===== config.mk =====
export PLATFORM = ihp-sg13g2
export DESIGN_NAME = reg_scoreboard
export DESIGN_NICKNAME = d
export VERILOG_FILES = /design/src/rtl/reg_scoreboard.sv
export SDC_FILE = /design/constraint.sdc
export NUM_CORES = 1
export LEC_CHECK = 0
export BUFFER_PORTS_ARGS = -buffer_cell sg13g2_buf_2
export CAP_MARGIN = 20
export CORE_ASPECT_RATIO = 0.6
export CORE_MARGIN = 17
export CORE_UTILIZATION = 40
export DETAILED_ROUTE_END_ITERATION = 10
export GPL_TIMING_DRIVEN = 0
export PLACE_DENSITY_LB_ADDON = 0.12
export SYNTH_ARGS = -nofsm -noshare
export SYNTH_HDL_FRONTEND = slang
export SYNTH_SLANG_ARGS = --single-unit
export TNS_END_PERCENT = 30

===== constraint.sdc =====
create_clock -name clk -period 4.7 [get_ports clk]
set_input_delay 0.235 -clock clk [delete_from_list [all_inputs] [get_ports clk]]
set_output_delay 0.235 -clock clk [all_outputs]
set_load 0.1 [all_outputs]

===== src/rtl/reg_scoreboard.sv =====
// Register scoreboard: per-register outstanding-write counters for the scalar and vector files.
// Issue increments a counter, writeback decrements it, and RAW hazards or a full counter stall issue.
module reg_scoreboard #(
    parameter int NREG      = 16,
    parameter int CNTW      = 2,
    parameter int WB_BYPASS = 1
) (
    input  logic                     clk,
    input  logic                     rst_n,
    input  logic                     iss_valid,
    input  logic [$clog2(NREG)-1:0]  iss_rd,
    input  logic                     iss_regWrite,
    input  logic                     iss_regWriteV,
    input  logic [$clog2(NREG)-1:0]  iss_rs1,
    input  logic [$clog2(NREG)-1:0]  iss_rs2,
    input  logic                     iss_rs1_v,
    input  logic                     iss_rs2_v,
    input  logic                     iss_rs1_en,
    input  logic                     iss_rs2_en,
    input  logic [$clog2(NREG)-1:0]  wb_rd,
    input  logic                     wb_regWrite,
    input  logic                     wb_regWriteV,
    output logic                     stall,
    output logic                     iss_accept,
    output logic [NREG-1:0]          pend_s,
    output logic [NREG-1:0]          pend_v,
    output logic                     wb_err,
    output logic [15:0]              stall_cnt
);

    localparam int IW = $clog2(NREG);
    localparam logic [CNTW-1:0] CNT_MAX  = {CNTW{1'b1}};
    localparam logic [CNTW-1:0] CNT_ZERO = {CNTW{1'b0}};
    localparam logic [CNTW-1:0] CNT_ONE  = {{(CNTW-1){1'b0}}, 1'b1};
    localparam logic [IW-1:0]   IDX_ZERO = {IW{1'b0}};
    localparam logic            BYPASS   = (WB_BYPASS != 0);

    logic [CNTW-1:0] r_cnt_s [NREG];
    logic [CNTW-1:0] r_cnt_v [NREG];
    logic [NREG-1:0] r_pend_s;
    logic [NREG-1:0] r_pend_v;
    logic            r_wb_err;
    logic [15:0]     r_stall_cnt;

    logic [CNTW-1:0] w_cnt_s_nxt [NREG];
    logic [CNTW-1:0] w_cnt_v_nxt [NREG];
    logic [NREG-1:0] w_pend_s_nxt;
    logic [NREG-1:0] w_pend_v_nxt;
    logic            w_iss_s;
    logic            w_iss_v;
    logic            w_wb_s;
    logic            w_wb_v;
    logic [CNTW-1:0] w_rs1_cnt;
    logic [CNTW-1:0] w_rs2_cnt;
    logic [CNTW-1:0] w_rd_cnt;
    logic            w_rs1_wb;
    logic            w_rs2_wb;
    logic            w_rd_wb;
    logic            w_haz1;
    logic            w_haz2;
    logic            w_dest_full;
    logic            w_stall;
    logic            w_accept;
    logic            w_err;

    // Decode file selects (both-set means scalar), hazards, dest-full and issue handshake.
    always_comb begin
        w_iss_s   = iss_regWrite && (iss_rd != IDX_ZERO);
        w_iss_v   = iss_regWriteV && !iss_regWrite && (iss_rd != IDX_ZERO);
        w_wb_s    = wb_regWrite && (wb_rd != IDX_ZERO);
        w_wb_v    = wb_regWriteV && !wb_regWrite && (wb_rd != IDX_ZERO);

        w_rs1_cnt = iss_rs1_v ? r_cnt_v[iss_rs1] : r_cnt_s[iss_rs1];
        w_rs2_cnt = iss_rs2_v ? r_cnt_v[iss_rs2] : r_cnt_s[iss_rs2];
        w_rd_cnt  = iss_regWrite ? r_cnt_s[iss_rd] : r_cnt_v[iss_rd];

        w_rs1_wb  = (iss_rs1_v ? w_wb_v : w_wb_s) && (wb_rd == iss_rs1);
        w_rs2_wb  = (iss_rs2_v ? w_wb_v : w_wb_s) && (wb_rd == iss_rs2);
        w_rd_wb   = (iss_regWrite ? w_wb_s : w_wb_v) && (wb_rd == iss_rd);

        // A writeback retiring the only pending write forwards its data this cycle.
        w_haz1 = iss_rs1_en && (iss_rs1 != IDX_ZERO) && (w_rs1_cnt != CNT_ZERO)
                 && !(BYPASS && w_rs1_wb && (w_rs1_cnt == CNT_ONE));
        w_haz2 = iss_rs2_en && (iss_rs2 != IDX_ZERO) && (w_rs2_cnt != CNT_ZERO)
                 && !(BYPASS && w_rs2_wb && (w_rs2_cnt == CNT_ONE));
        w_dest_full = (w_iss_s || w_iss_v) && (w_rd_cnt == CNT_MAX) && !w_rd_wb;

        w_stall  = iss_valid && (w_haz1 || w_haz2 || w_dest_full);
        w_accept = iss_valid && !w_stall;
    end

    // Next counter values: +1 on accepted issue, -1 on writeback, spurious writeback flags an error.
    always_comb begin
        w_err        = 1'b0;
        w_pend_s_nxt = {NREG{1'b0}};
        w_pend_v_nxt = {NREG{1'b0}};
        for (int i = 0; i < NREG; i++) begin
            logic inc_s;
            logic inc_v;
            logic dec_s;
            logic dec_v;
            inc_s = w_accept && w_iss_s && (iss_rd == IW'(i));
            inc_v = w_accept && w_iss_v && (iss_rd == IW'(i));
            dec_s = w_wb_s && (wb_rd == IW'(i));
            dec_v = w_wb_v && (wb_rd == IW'(i));

            if (inc_s && !dec_s) begin
                w_cnt_s_nxt[i] = r_cnt_s[i] + CNT_ONE;
            end else if (!inc_s && dec_s && (r_cnt_s[i] != CNT_ZERO)) begin
                w_cnt_s_nxt[i] = r_cnt_s[i] - CNT_ONE;
            end else begin
                w_cnt_s_nxt[i] = r_cnt_s[i];
            end

            if (inc_v && !dec_v) begin
                w_cnt_v_nxt[i] = r_cnt_v[i] + CNT_ONE;
            end else if (!inc_v && dec_v && (r_cnt_v[i] != CNT_ZERO)) begin
                w_cnt_v_nxt[i] = r_cnt_v[i] - CNT_ONE;
            end else begin
                w_cnt_v_nxt[i] = r_cnt_v[i];
            end

            if ((dec_s && !inc_s && (r_cnt_s[i] == CNT_ZERO)) ||
                (dec_v && !inc_v && (r_cnt_v[i] == CNT_ZERO))) begin
                w_err = 1'b1;
            end else begin
                w_err = w_err;
            end

            w_pend_s_nxt[i] = (w_cnt_s_nxt[i] != CNT_ZERO);
            w_pend_v_nxt[i] = (w_cnt_v_nxt[i] != CNT_ZERO);
        end
    end

    // Counter, bitmap, sticky error and stall-counter state with synchronous reset.
    always_ff @(posedge clk) begin
        if (!rst_n) begin
            for (int i = 0; i < NREG; i++) begin
                r_cnt_s[i] <= CNT_ZERO;
                r_cnt_v[i] <= CNT_ZERO;
            end
            r_pend_s    <= {NREG{1'b0}};
            r_pend_v    <= {NREG{1'b0}};
            r_wb_err    <= 1'b0;
            r_stall_cnt <= 16'h0000;
        end else begin
            for (int i = 0; i < NREG; i++) begin
                r_cnt_s[i] <= w_cnt_s_nxt[i];
                r_cnt_v[i] <= w_cnt_v_nxt[i];
            end
            r_pend_s <= w_pend_s_nxt;
            r_pend_v <= w_pend_v_nxt;
            r_wb_err <= r_wb_err || w_err;
            if (w_stall && (r_stall_cnt != 16'hFFFF)) begin
                r_stall_cnt <= r_stall_cnt + 16'h0001;
            end else begin
                r_stall_cnt <= r_stall_cnt;
            end
        end
    end

    assign stall      = w_stall;
    assign iss_accept = w_accept;
    assign pend_s     = r_pend_s;
    assign pend_v     = r_pend_v;
    assign wb_err     = r_wb_err;
    assign stall_cnt  = r_stall_cnt;

endmodule


==> summary.txt, run 1 <==
Timing
  • Slew @ Worst Pin: approximately 0.38 ns
  • Smallest setup slack after layout: 1.58 ns
  • Final setup violation count: 0
  • Total count of hold-check failures in the final report: 0
  • Summed negative setup slack over all endpoints: 0 ns
  • Max-fanout violation count: 1
  • Fmax: roughly 320 MHz
  • Pins Over Slew Limit: 0
  • Fin Clk Skew: approximately 0.0039 ns
  • Post-route clock period utilization: 0.664
  • RSZ-0062 raised after global routing: no
  • Worst max-slew margin expressed relative to the limit: 0.847
  • Shortest clock period the worst path allows after layout: approximately 3.1 ns

Drt
  • Number of antenna-violating nets in the routed design: 0
  • Ratio of routed vias to standard cells: 6.38
  • Residual DRC count: 0
  • Total number of vias: between 8000 and 9000
  • Total Metal3 wirelength after detailed routing: roughly 24 mm
  • Routed wire length per instance: between 30 and 40 um
  • Total routed wire length on the Metal2 layer: about 17 mm
  • Total detailed-routing wirelength: about 44 mm
  • Number of search-and-repair iterations in the first detailed-routing pass: 6
  • Initial DRC Count: approximately 600
  • Routed wl Metal4: 2.17 mm

Die
  • Die W: around 280 um
  • Num tapcells: 0
  • Height of the die: roughly 180 um
  • Placeable Area: between 30000 and 40000 um^2
  • Overall die area: around 53000 um^2
  • Count of standard-cell rows: 39
  • IO Pins: 78
  • Effective utilization at floorplan: 0.409

Setup path
  • Slowest cell on crit path: nand4_1
  • Data required time of the worst path: 4.87 ns
  • Crit-path most repeated cell: buf_2
  • Critical-path maximum fanout: 8
  • Slowest cell delay on critical path: 0.31 ns
  • Kind of start point of the critical path: input port
  • Start-to-end type of the worst setup path: in2reg
  • Data arrival time of the critical path: about 3.3 ns
  • Cell-by-cell listing of the critical path: buf_2 -> buf_4 -> buf_1 -> buf_2 -> buf_1 -> o21ai_1 -> a221oi_1 -> a221oi_1 -> a22oi_1 -> buf_2 -> buf_2 -> buf_1 -> nand4_1 -> o21ai_1 -> o21ai_1 -> a221oi_1 -> and4_1 -> a21oi_1
  • Worst-case register-to-register setup slack: between 1.5 and 2 ns
  • Worst setup EP type: register

Power and ir drop
  • Power spent charging and discharging nets: ~0.00045 W
  • Power density relative to cell area: around 130 nW/um^2
  • Clock share of power: 0.346
  • Combinational group share of total power: 0.111
  • Largest vdd supply drop: 0.00519 V
  • Internal: 0.00184 W
  • Leakage dissipation: 1270 nW
  • Proportion of total power due to net switching: 0.195
  • Relative contribution of sequential cells to total power: 0.543

Yosys
  • Library cell occupying the most area in the post-synthesis netlist: dfrbpq_1
  • Synthesized instance count: between 1000 and 1500
  • Unique cell type count in the Yosys netlist: 36
  • Sequential-to-total area share from yosys stat: 0.347
  • Register bit total from synthesis: approximately 110
  • Warnings, synthesis: 1
  • Mean area per synthesized cell: 14.0 um^2
  • Dominant cells by area after synthesis: dfrbpq_1 35%, nor2_1 5.6%, o21ai_1 5.5%
  • Most common cell in the netlist: nor2_1
  • Synthesized cell area: 15100 um^2
  • Area fraction of the dominant cell type after synthesis: 0.347
  • Ranking of synthesized cells by instance count: 116 x nor2_1, 107 x dfrbpq_1, 91 x o21ai_1
  • Leading register cell type out of synthesis: dfrbpq_1

Clocking
  • Hold-fix buffer count after cts: 0
  • Setup repair bufs after CTS: 0
  • H-tree depth: 4
  • Number of CTS-inserted buffers: 17
  • Clock tree root buffer cell: buf_8
  • Clk buf depth: 2
  • Number of sinks driven by the clock tree: around 110
  • Number of resized instances in the post-cts repair step: 0
  • Insertion delay of the later-clocked pin in the worst-skew pair: between 0.3 and 0.4 ns
  • CTS tree: built
  • Clock transition at the register clock pins on the worst setup and hold paths after CTS: 0.03 ns

Placement
  • Routability cong.: about 0.54
  • Detailed placer's ending HPWL: 36.1 mm
  • Pre-CTS setup slack: roughly 1.5 ns
  • # port buffers: 61

Layout
  • Ratio of cells with drive above 1 in the final layout: 0.104
  • Antenna cell count: 0
  • Growth of design area from synthesis to finish: 16.0%
  • NumNets Final: about 1300
  • FILL cells: 2281

Job
  • Reported max-cap violation count: 0

Global routing
  • Largest net degree at the start of global routing: 17
  • Wire length of the first global-routing pass: ~64 mm
  • Number of global-route vias before repair: 8510
  • Sum of overflow across all layers after global routing: 0
  • Antenna violations before repair: 0
  • Total global-route track usage: 0.112

Run status
  • Failing checks: max-fanout violations
  • Outcome: complete, but fails checks

Min path
  • Hold Path Class: in2reg
## placed cells by master, fill, tap and decap left out, types with 3 or more instances in the layout
cell / instances
a21o_1: 17
a21oi_1: 80
a221oi_1: 23
a22oi_1: 19
and2_1: 32
and3_1: 18
and4_1: 17
buf_1: 130
buf_16: 16
buf_2: 92
buf_4: 10
buf_8: 11
dfrbpq_1: 107
inv_1: 61
mux2_1: 28
mux4_1: 21
nand2_1: 76
nand2b_1: 29
nand3_1: 32
nand3b_1: 9
nand4_1: 23
nor2_1: 116
nor2b_1: 17
nor2b_2: 3
nor3_1: 34
nor4_1: 18
o21ai_1: 91
or2_1: 29
or3_1: 9
tiehi: 107
xnor2_1: 10
xor2_1: 17
## critical path, delay by kind of cell
kind            cells  cell delay (ns)
buf+inv             8             1.29
compound gates      8             1.24
simple gates        2             0.52
## state kept, by name, indices dropped and copies added (netlist names)
register / cells
pend_s: 15
r_cnt_v: 30
r_cnt_s: 30
stall_cnt: 16
pend_v: 15
wb_err: 1
## final cells by class
type,count,area [um^2],area share
Clock buffer,17,749,0.0428
Multi-Input combinational cell,773,8240,0.470
Timing Repair Buffer,104,865,0.0494
Clock inverter,5,27.2,0.00155
Inverter,56,305,0.0174
Sequential cell,107,5240,0.299
Tie cell,109,791,0.0452
Buffer,138,1290,0.0739
## per-stage QoR
stage	power [W]	std cells	instance area [um^2]	utilization	hold WS [ns]
floorplan	0.00142	1183	15900	-	0.312
global placement	0.00149	1244	16400	0.445	0.293
CTS	0.00231	1309	17500	0.475	0.0868
global route	0.00236	1309	17500	0.475	0.0901
detailed placement	0.00150	1287	16700	0.454	0.295
finish	0.00229	1309	17500	0.475	0.124
## routing by layer
metal   GRT usage  part of all wire
Metal3      0.222              0.54
Metal4    0.00458             0.049
Metal2      0.208              0.38
Metal5    0.00898             0.027
## cell families (layout without fill, tap and decap cells)
| logic type | Yosys count | count (layout) | share of synthesized area |
|---|---|---|---|
| and+or+nand+nor | 467 | 467 | 0.280 |
| other | 2 | 109 | 0.000962 |
| DFF | 107 | 107 | 0.347 |
| buffers and inverters | 194 | 320 | 0.106 |
| xor gates and xnor gates | 27 | 27 | 0.0260 |
| muxes | 49 | 49 | 0.0867 |
| AOI/OAI and AO/OA | 230 | 230 | 0.153 |
## power groups by stage
stage / Combinational (W) / Sequential (W) / Clock (W)
finish: 0.000255 / 0.00124 / 0.000793
floorplan: 0.000155 / 0.00127 / 0
global placement: 0.000234 / 0.00125 / 0
CTS: 0.000249 / 0.00124 / 0.000814
global route: 0.000270 / 0.00124 / 0.000846
detailed placement: 0.000248 / 0.00125 / 0
## worst paths after layout
path | startpoint | depth (start not counted) | endpoint
hold reg to reg | stall_cnt[14] | 2 | stall_cnt[14]
setup / recovery | iss_rs2[2] | 18 | wb_err
hold / removal | rst_n | 2 | r_cnt_s[3][0]
setup reg to reg | r_cnt_s[3][0] | 15 | wb_err
No activity file was read; power rests on OpenSTA's default activity.
==> run 2, diff against run 1 <==
--- a/config.mk
+++ b/config.mk
@@ -5,6 +5,7 @@
 export SDC_FILE = /design/constraint.sdc
 export NUM_CORES = 1
 export LEC_CHECK = 0
+export ABC_AREA = 1
 export BUFFER_PORTS_ARGS = -buffer_cell sg13g2_buf_2
 export CAP_MARGIN = 20
 export CORE_ASPECT_RATIO = 0.6
==> constraint.sdc (replaced) <==
create_clock -name clk -period 2.8 [get_ports clk]
set_input_delay 0.14 -clock clk [delete_from_list [all_inputs] [get_ports clk]]
set_output_delay 0.14 -clock clk [all_outputs]
set_load 0.1 [all_outputs]
==> run 2 against run 1 <==
  * The run still ends with max-fanout violations unresolved
  * First-iteration DRC count is 6.1% higher
  * Final cell count rose by 16%
  * Clock power up 66%
  * Register-to-register slack worse by 1.5 ns
  * Total power up 70%
  * Via count is 5.2% higher
  * Count of clock-buffer cells in the layout unchanged
  * Wire length fell by 0.29%
  * Critical endpoint unchanged
  * Largest power group unchanged
==> summary.txt, run 2 <==
Layout
  • Growth of design area from synthesis to finish: 15.6%
  • Ratio of cells with drive above 1 in the final layout: 0.196 (+0.0923)
  • NumNets Final: 1543 (+16%)
  • Most common cell after layout, fill and taps aside: nand2_1
  • Finished Core Util: 0.480 (+0.00534)
  • Leading cell types in the layout, fill and taps excluded: 271 x nand2_1, 185 x nor2_1, 146 x inv_1, 107 x dfrbpq_1, 107 x tiehi
  • Number of standard cells in the layout, taps in and fillers out: 1519 (+16%)
  • Finished Cell Area: 18000 um^2 (+2.9%)
  • Antenna cell count: 0 (unchanged)

Placement
  • # port buffers: 62 (+1.6%)
  • Routability cong.: 0.585 (+8.5%)
  • Cell Count Post-Placement: 1492 (+16%)
  • Cell area reported after detailed placement: 17200 um^2 (+2.7%)
  • Detailed placer's ending HPWL: 37.0 mm (+2.4%)

Timing
  • Fmax: about 380 MHz
  • Worst max-slew margin expressed relative to the limit: 0.837 (-0.0104)
  • Shortest clock period the worst path allows after layout: between 2 and 3 ns
  • Pins Over Slew Limit: 0 (unchanged)
  • Fin Clk Skew: 0.00375 ns (-0.0000992 ns)
  • Post-route clock period utilization: 0.950
  • Total count of hold-check failures in the final report: 0 (unchanged)
  • Slew @ Worst Pin: 0.409 ns (+0.0261 ns)
  • Summed negative setup slack over all endpoints: 0 ns (unchanged)
  • Max-fanout violation count: 1 (unchanged)
  • Final setup violation count: 0 (unchanged)
  • RSZ-0062 raised after global routing: no

Yosys
  • Most common cell in the netlist: nand2_1
  • Leading register cell type out of synthesis: dfrbpq_1
  • Synthesized cell area: 15600 um^2 (+3.3%)
  • Ranking of synthesized cells by instance count: 271 x nand2_1, 185 x nor2_1, 141 x inv_1
  • Register bit total from synthesis: 107 (unchanged)
  • Sequential-to-total area share from yosys stat: 0.336 (-0.0110)
  • Area fraction of the dominant cell type after synthesis: 0.336 (-0.0110)
  • Unique cell type count in the Yosys netlist: 35 (-2.8%)
  • Library cell occupying the most area in the post-synthesis netlist: dfrbpq_1
  • Warnings, synthesis: 1 (unchanged)
  • Synthesized instance count: 1288 (+20%)
  • Mean area per synthesized cell: 12.1 um^2 (-14%)
  • Dominant cells by area after synthesis: dfrbpq_1 34%, nand2_1 13%, nor2_1 8.6%

Setup path
  • Kind of start point of the critical path: input port
  • Data required time of the worst path: 2.97 ns (-1.90 ns)
  • Start-to-end type of the worst setup path: in2reg
  • Worst-case register-to-register setup slack: 0.25 ns (-1.47 ns)
  • Data arrival time of the critical path: 2.83 ns (-0.46 ns)
  • Worst setup EP type: register
  • Cell count of the worst reg-to-reg path: 23 (+8)
  • Critical-path maximum fanout: 8 (unchanged)

Power and ir drop
  • Combinational group share of total power: 0.121 (+0.010)
  • Largest vdd supply drop: 0.00827 V (+59%)
  • Power density relative to cell area: 217 nW/um^2 (+66%)
  • Proportion of total power due to net switching: 0.206 (+0.0118)
  • Relative contribution of sequential cells to total power: 0.540 (-0.003)
  • Leakage dissipation: 1290 nW (+1.7%)
  • Power spent charging and discharging nets: 0.000806 W (+81%)
  • Clock share of power: 0.339 (-0.007)
  • Internal: 0.00310 W (+68%)

Clocking
  • Insertion delay of the later-clocked pin in the worst-skew pair: 0.31 ns (about the same)
  • Clock tree root buffer cell: buf_8
  • Number of sinks driven by the clock tree: 107 (unchanged)
  • CTS tree: built
  • H-tree depth: 4 (unchanged)
  • Clk buf depth: 2 (unchanged)
  • Clock transition at the register clock pins on the worst setup and hold paths after CTS: 0.03 ns (about the same)
  • Hold-fix buffer count after cts: 0 (unchanged)
  • Number of CTS-inserted buffers: 17 (unchanged)

Global routing
  • Sum of overflow across all layers after global routing: 0 (unchanged)
  • Antenna violations before repair: 0 (unchanged)
  • Total global-route track usage: 0.109 (-0.00309)
  • Wire length of the first global-routing pass: 64.1 mm (+0.36%)
  • Largest net degree at the start of global routing: 17 (unchanged)
  • Number of global-route vias before repair: 8987 (+5.6%)

Die
  • Effective utilization at floorplan: 0.416 (+0.00626)
  • Count of standard-cell rows: 39 (unchanged)
  • Overall die area: 54000 um^2 (+2.8%)
  • IO Pins: 78 (unchanged)
  • Num tapcells: 0 (unchanged)
  • Placeable Area: 37500 um^2 (+1.7%)
  • Height of the die: 187 um (+1.3%)
  • Die W: 289 um (+1.4%)

Run status
  • Failing checks: max-fanout violations
  • Outcome: complete, but fails checks

Drt
  • Initial DRC Count: 624 (+6.1%)
  • Residual DRC count: 0 (unchanged)
  • Number of antenna-violating nets in the routed design: 0 (unchanged)
  • Ratio of routed vias to standard cells: 5.78 (-9.4%)
  • Number of search-and-repair iterations in the first detailed-routing pass: 5 (-1)
  • Routed wire length per instance: 29.0 um (-14%)
  • Total detailed-routing wirelength: 44.1 mm (-0.29%)
  • Total number of vias: 8780 (+5.2%)

Job
  • Reported max-cap violation count: 0 (unchanged)

Min path
  • Hold Path Class: in2reg
  • Hold-critical path depth: 4 (+2)
==> run 2: critical path: stages <==
cell and delay (ns):
buf_8 0.07, nand2_2 0.18, inv_4 0.07, buf_16 0.08, buf_1 0.29, nand2_2 0.10, nand2_2 0.05, nor2_2 0.03
nor2_1 0.17, nor2_2 0.07, nand2_2 0.03, nand3_1 0.11, nand2_2 0.06, nand2_2 0.05, nand2_2 0.05, nor3_2 0.05
buf_8 0.09, buf_8 0.07, buf_1 0.19, nand3_1 0.11, nand4_1 0.36, nand2_1 0.09, nor2_1 0.08, nand2_1 0.08
nor2_2 0.06, a21oi_2 0.11
==> run 2: what timing repair did <==
| action | in CTS | in global routing |
|---|---|---|
| resized for setup | 0 | 1 |
| pin swaps | 2 | 1 |
| setup endpoints to repair | 1 | 1 |
| setup buffers | 2 | 3 |
| endpoints found under the hold margin | 0 | 0 |
==> run 2: final cells by class <==
type	count	area, um^2
Buffer	51	842
Clock buffer	17	749
Clock inverter	5	27.2
Fill cell	2347	19500
Inverter	157	920
Multi-Input combinational cell	971	8570
Sequential cell	107	5240
Tie cell	109	791
Timing Repair Buffer	102	873
==> run 2: power groups by stage <==
stage          registers (W)  logic, W  clock network, W
3_5_place_dp         0.00213  0.000451                 0
3_3_place_gp         0.00213  0.000431                 0
6_report             0.00211  0.000471           0.00132
4_1_cts              0.00211  0.000457           0.00136
5_1_grt              0.00211  0.000499           0.00141
2_1_floorplan        0.00217  0.000261                 0
==> run 2: through the flow <==
| step | hold slack [ns] | total power (W) | setup WS, ns |
|---|---|---|---|
| after global routing | 0.167 | 0.00402 | 0.0378 |
| after global placement | 0.311 | 0.00256 | 0.288 |
| final | 0.158 | 0.00390 | 0.139 |
| after detailed placement | 0.311 | 0.00258 | -0.367 |
| after CTS | 0.133 | 0.00392 | 0.141 |
| after floorplan | 0.300 | 0.00243 | 0.475 |
==> run 2: worst paths after layout <==
path,from,to
worst max register to register,r_cnt_s[14][1],wb_err
worst min-delay path,rst_n,r_cnt_s[8][0]
worst min register to register,stall_cnt[4],stall_cnt[4]
worst max-delay path,iss_rd[1],wb_err
==> run 2: cell families (layout without fill, tap and decap cells) <==
| logic type | after synthesis | in the layout | share of synthesized area |
|---|---|---|---|
| other | 2 | 109 | 0.000931 |
| AO/OA/AOI/OAI | 153 | 153 | 0.0926 |
| buffers and inverters | 208 | 332 | 0.113 |
| flip-flops | 107 | 107 | 0.336 |
| AND/OR/NAND/NOR | 806 | 806 | 0.446 |
| XOR/XNOR | 12 | 12 | 0.0112 |
==> run 2: layer usage <==
metal   track usage  vias up  wire length (um)
Metal1            -     4483                 -
Metal5       0.0110        -              1560
Metal4      0.00232       66              2070
Metal2        0.213     3884             17600
Metal3        0.207      347             22800
==> run 3, diff against run 2 <==
--- a/config.mk
+++ b/config.mk
@@ -14,6 +14,7 @@
 export DETAILED_ROUTE_END_ITERATION = 10
 export GPL_TIMING_DRIVEN = 0
 export PLACE_DENSITY_LB_ADDON = 0.12
+export RECOVER_POWER = 50
 export SYNTH_ARGS = -nofsm -noshare
 export SYNTH_HDL_FRONTEND = slang
 export SYNTH_SLANG_ARGS = --single-unit
==> run 3 against run 2 <==
  * The flow still finishes with violations (max-fanout violations)
  * Worst setup slack worse by 0.033 ns
  * Design area down 0.89%
  * Core utilization is 0.43 points lower
  * Combinational power is 2% lower
  * First-iteration DRC count shrank 7.1%
  * Via count up 0.82%
  * Register-to-register slack got worse by 0.04 ns
  * Sequential power hardly changed
  * Critical path type unchanged
  * Largest power group unchanged
==> summary.txt, run 3 (synthesized netlist as in run 2, its figures left out) <==
Setup path
  • Start-to-end type of the worst setup path: in2reg
  • Critical-path maximum fanout: 8 (unchanged)
  • Slowest cell on crit path: nand4_1
  • Worst-case register-to-register setup slack: 0.21 ns (-0.04 ns)
  • Kind of start point of the critical path: input port
  • Worst path buffer plus inverter count: 7 (unchanged)
  • Data arrival time of the critical path: 2.86 ns (+0.03 ns)
  • Cell class contributing the biggest share of worst-path delay: simple AND/OR/NAND/NOR gates
  • Slowest cell delay on critical path: 0.35 ns (about the same)
  • Crit-path most repeated cell: nand2_1
  • Worst setup EP type: register
  • Data required time of the worst path: 2.97 ns (about the same)

Layout
  • Sequential Area: 5240 um^2 (unchanged)
  • Growth of design area from synthesis to finish: 14.5%
  • Leading cell types in the layout, fill and taps excluded: 277 x nand2_1, 185 x nor2_1, 148 x inv_1, 107 x dfrbpq_1, 107 x tiehi
  • Ratio of cells with drive above 1 in the final layout: 0.155 (-0.0408)
  • FILL cells: 2371 (+1.0%)
  • Most common cell after layout, fill and taps aside: nand2_1
  • Area occupied by multi-input gates: 8530 um^2 (-0.51%)
  • Finished Core Util: 0.476 (-0.00426)
  • Antenna cell count: 0 (unchanged)
  • NumNets Final: 1543 (unchanged)

Die
  • Placeable Area: 37500 um^2 (unchanged)
  • IO Pins: 78 (unchanged)
  • Num tapcells: 0 (unchanged)
  • Height of the die: 187 um (unchanged)
  • Overall die area: 54000 um^2 (unchanged)
  • Effective utilization at floorplan: 0.416 (unchanged)
  • Count of standard-cell rows: 39 (unchanged)
  • Die W: 289 um (unchanged)

Timing
  • Pins Over Slew Limit: 0 (unchanged)
  • Post-route clock period utilization: 0.962 (+0.0118)
  • Max-fanout violation count: 1 (unchanged)
  • Shortest clock period the worst path allows after layout: 2.69 ns (+0.0329 ns)
  • RSZ-0062 raised after global routing: no
  • Final setup violation count: 0 (unchanged)
  • Worst max-slew margin expressed relative to the limit: 0.827 (-0.0102)
  • Fin Clk Skew: 0.00499 ns (+0.00124 ns)
  • Summed negative setup slack over all endpoints: 0 ns (unchanged)
  • Total count of hold-check failures in the final report: 0 (unchanged)
  • Smallest setup slack after layout: 0.106 ns (-0.0329 ns)
  • Fmax: 371 MHz (-1.2%)
  • Slew @ Worst Pin: 0.435 ns (+0.0256 ns)

Placement
  • Pre-CTS setup slack: -0.367 ns (unchanged)
  • Detailed placer's ending HPWL: 37.0 mm (unchanged)
  • # port buffers: 62 (unchanged)
  • Routability cong.: 0.585 (unchanged)

Drt
  • Residual DRC count: 0 (unchanged)
  • Number of antenna-violating nets in the routed design: 0 (unchanged)
  • Total number of vias: 8852 (+0.82%)
  • Total detailed-routing wirelength: 44.0 mm (-0.24%)
  • Routed wl Metal4: 1.97 mm (-4.6%)
  • Initial DRC Count: 580 (-7.1%)
  • Total Metal3 wirelength after detailed routing: 22.8 mm (-0.22%)
  • Routed wire length per instance: 28.9 um (-0.24%)
  • Ratio of routed vias to standard cells: 5.83 (+0.82%)
  • Number of search-and-repair iterations in the first detailed-routing pass: 5 (unchanged)
  • Total routed wire length on the Metal2 layer: 17.6 mm (about the same)

Clocking
  • Number of CTS-inserted buffers: 17 (unchanged)
  • Number of sinks driven by the clock tree: 107 (unchanged)
  • CTS tree: built
  • Insertion delay of the later-clocked pin in the worst-skew pair: 0.31 ns (about the same)
  • H-tree depth: 4 (unchanged)
  • Hold-fix buffer count after cts: 0 (unchanged)
  • Clk buf depth: 2 (unchanged)
  • Clock tree root buffer cell: buf_8
  • Clock transition at the register clock pins on the worst setup and hold paths after CTS: 0.03 ns (about the same)

Job
  • Reported max-cap violation count: 0 (unchanged)

Power and ir drop
  • Proportion of total power due to net switching: 0.206 (about the same)
  • Power spent charging and discharging nets: 0.000803 W (-0.30%)
  • Combinational group share of total power: 0.119 (-0.002)
  • Leakage dissipation: 1300 nW (+0.23%)
  • Relative contribution of sequential cells to total power: 0.542 (+0.002)
  • Clock share of power: 0.339 (about the same)
  • Power density relative to cell area: 218 nW/um^2 (+0.65%)
  • Largest vdd supply drop: 0.00827 V (about the same)
  • Internal: 0.00309 W (-0.22%)

Global routing
  • Number of global-route vias before repair: 8987 (unchanged)
  • Sum of overflow across all layers after global routing: 0 (unchanged)
  • Largest net degree at the start of global routing: 17 (unchanged)
  • Wire length of the first global-routing pass: 64.1 mm (unchanged)
  • Total global-route track usage: 0.109 (unchanged)
  • Antenna violations before repair: 0 (unchanged)

Run status
  • Outcome: complete, but fails checks
  • Failing checks: max-fanout violations

Min path
  • Hold Path Class: in2reg
-- run 3: cell count changes in the layout (fill, tap and decap cells not counted) --
cell     delta
buf_4       -1
inv_2       -2
inv_1       +2
nor3_2      -3
nand2_1     +6
buf_2      -49
buf_8       -1
nand2_2     -6
buf_1      +51
nor3_1      +3
-- run 3: repair_timing --
action,4_1_cts,5_1_grt
setup buffers,2,3
pin swaps,2,1
endpoints found under the setup margin,1,1
resized for setup,0,1
-- run 3: cell type report --
cell class,count,share of cell area
Multi-Input combinational cell,971,0.478
Sequential cell,107,0.294
Inverter,157,0.0513
Buffer,51,0.0458
Tie cell,109,0.0443
Timing Repair Buffer,102,0.0439
Clock buffer,17,0.0420
Clock inverter,5,0.00152
-- run 3: power groups by stage --
stage	registers, W	clock network (W)	logic, W
3_5_place_dp	0.00213	0	0.000451
3_3_place_gp	0.00213	0	0.000431
2_1_floorplan	0.00217	0	0.000261
6_report	0.00211	0.00132	0.000463
5_1_grt	0.00211	0.00141	0.000491
4_1_cts	0.00211	0.00136	0.000457
-- run 3: layer usage --
layer | GRT usage | vias to the layer above | part of all wire
Metal1 | - | 4480 | -
Metal2 | 0.213 | 3936 | 0.40
Metal3 | 0.207 | 367 | 0.52
Metal4 | 0.00232 | 69 | 0.045
Metal5 | 0.0110 | - | 0.036
-- run 3: metrics by stage --
step           power [W]  hold slack, ns  instance area (um^2)  std cells
2_1_floorplan    0.00243           0.300                 16400       1395
6_report         0.00389           0.160                 17900       1519
4_1_cts          0.00392           0.133                 18000       1516
3_5_place_dp     0.00258           0.311                 17200       1492
3_3_place_gp     0.00256           0.311                 16900       1457
5_1_grt          0.00401           0.167                 17900       1519
-- run 3: worst paths after layout --
kind | from | to | cells after the start
max | iss_rd[1] | wb_err | 26
min | rst_n | r_cnt_s[8][0] | 4
min reg2reg | stall_cnt[4] | stall_cnt[4] | 2
max reg2reg | r_cnt_v[7][0] | wb_err | 22
-- run 3: worst register-to-register path, stage by stage (launching register included) --
cell and delay, ns:
dfrbpq_1 0.21, inv_1 0.12, nand2_1 0.07, nand3_1 0.08, nand3_1 0.10, nand2_1 0.10
nand2_1 0.08, nand2_1 0.05, nand2_1 0.06, nand3_1 0.06, nand2_2 0.07, nor3_2 0.12
buf_8 0.11, buf_1 0.08, buf_1 0.15, buf_1 0.23, nand3_1 0.16, nand4_1 0.09
nand2_1 0.06, nor2_1 0.13, nand2_1 0.14, nor2_2 0.10, a21oi_2 0.10
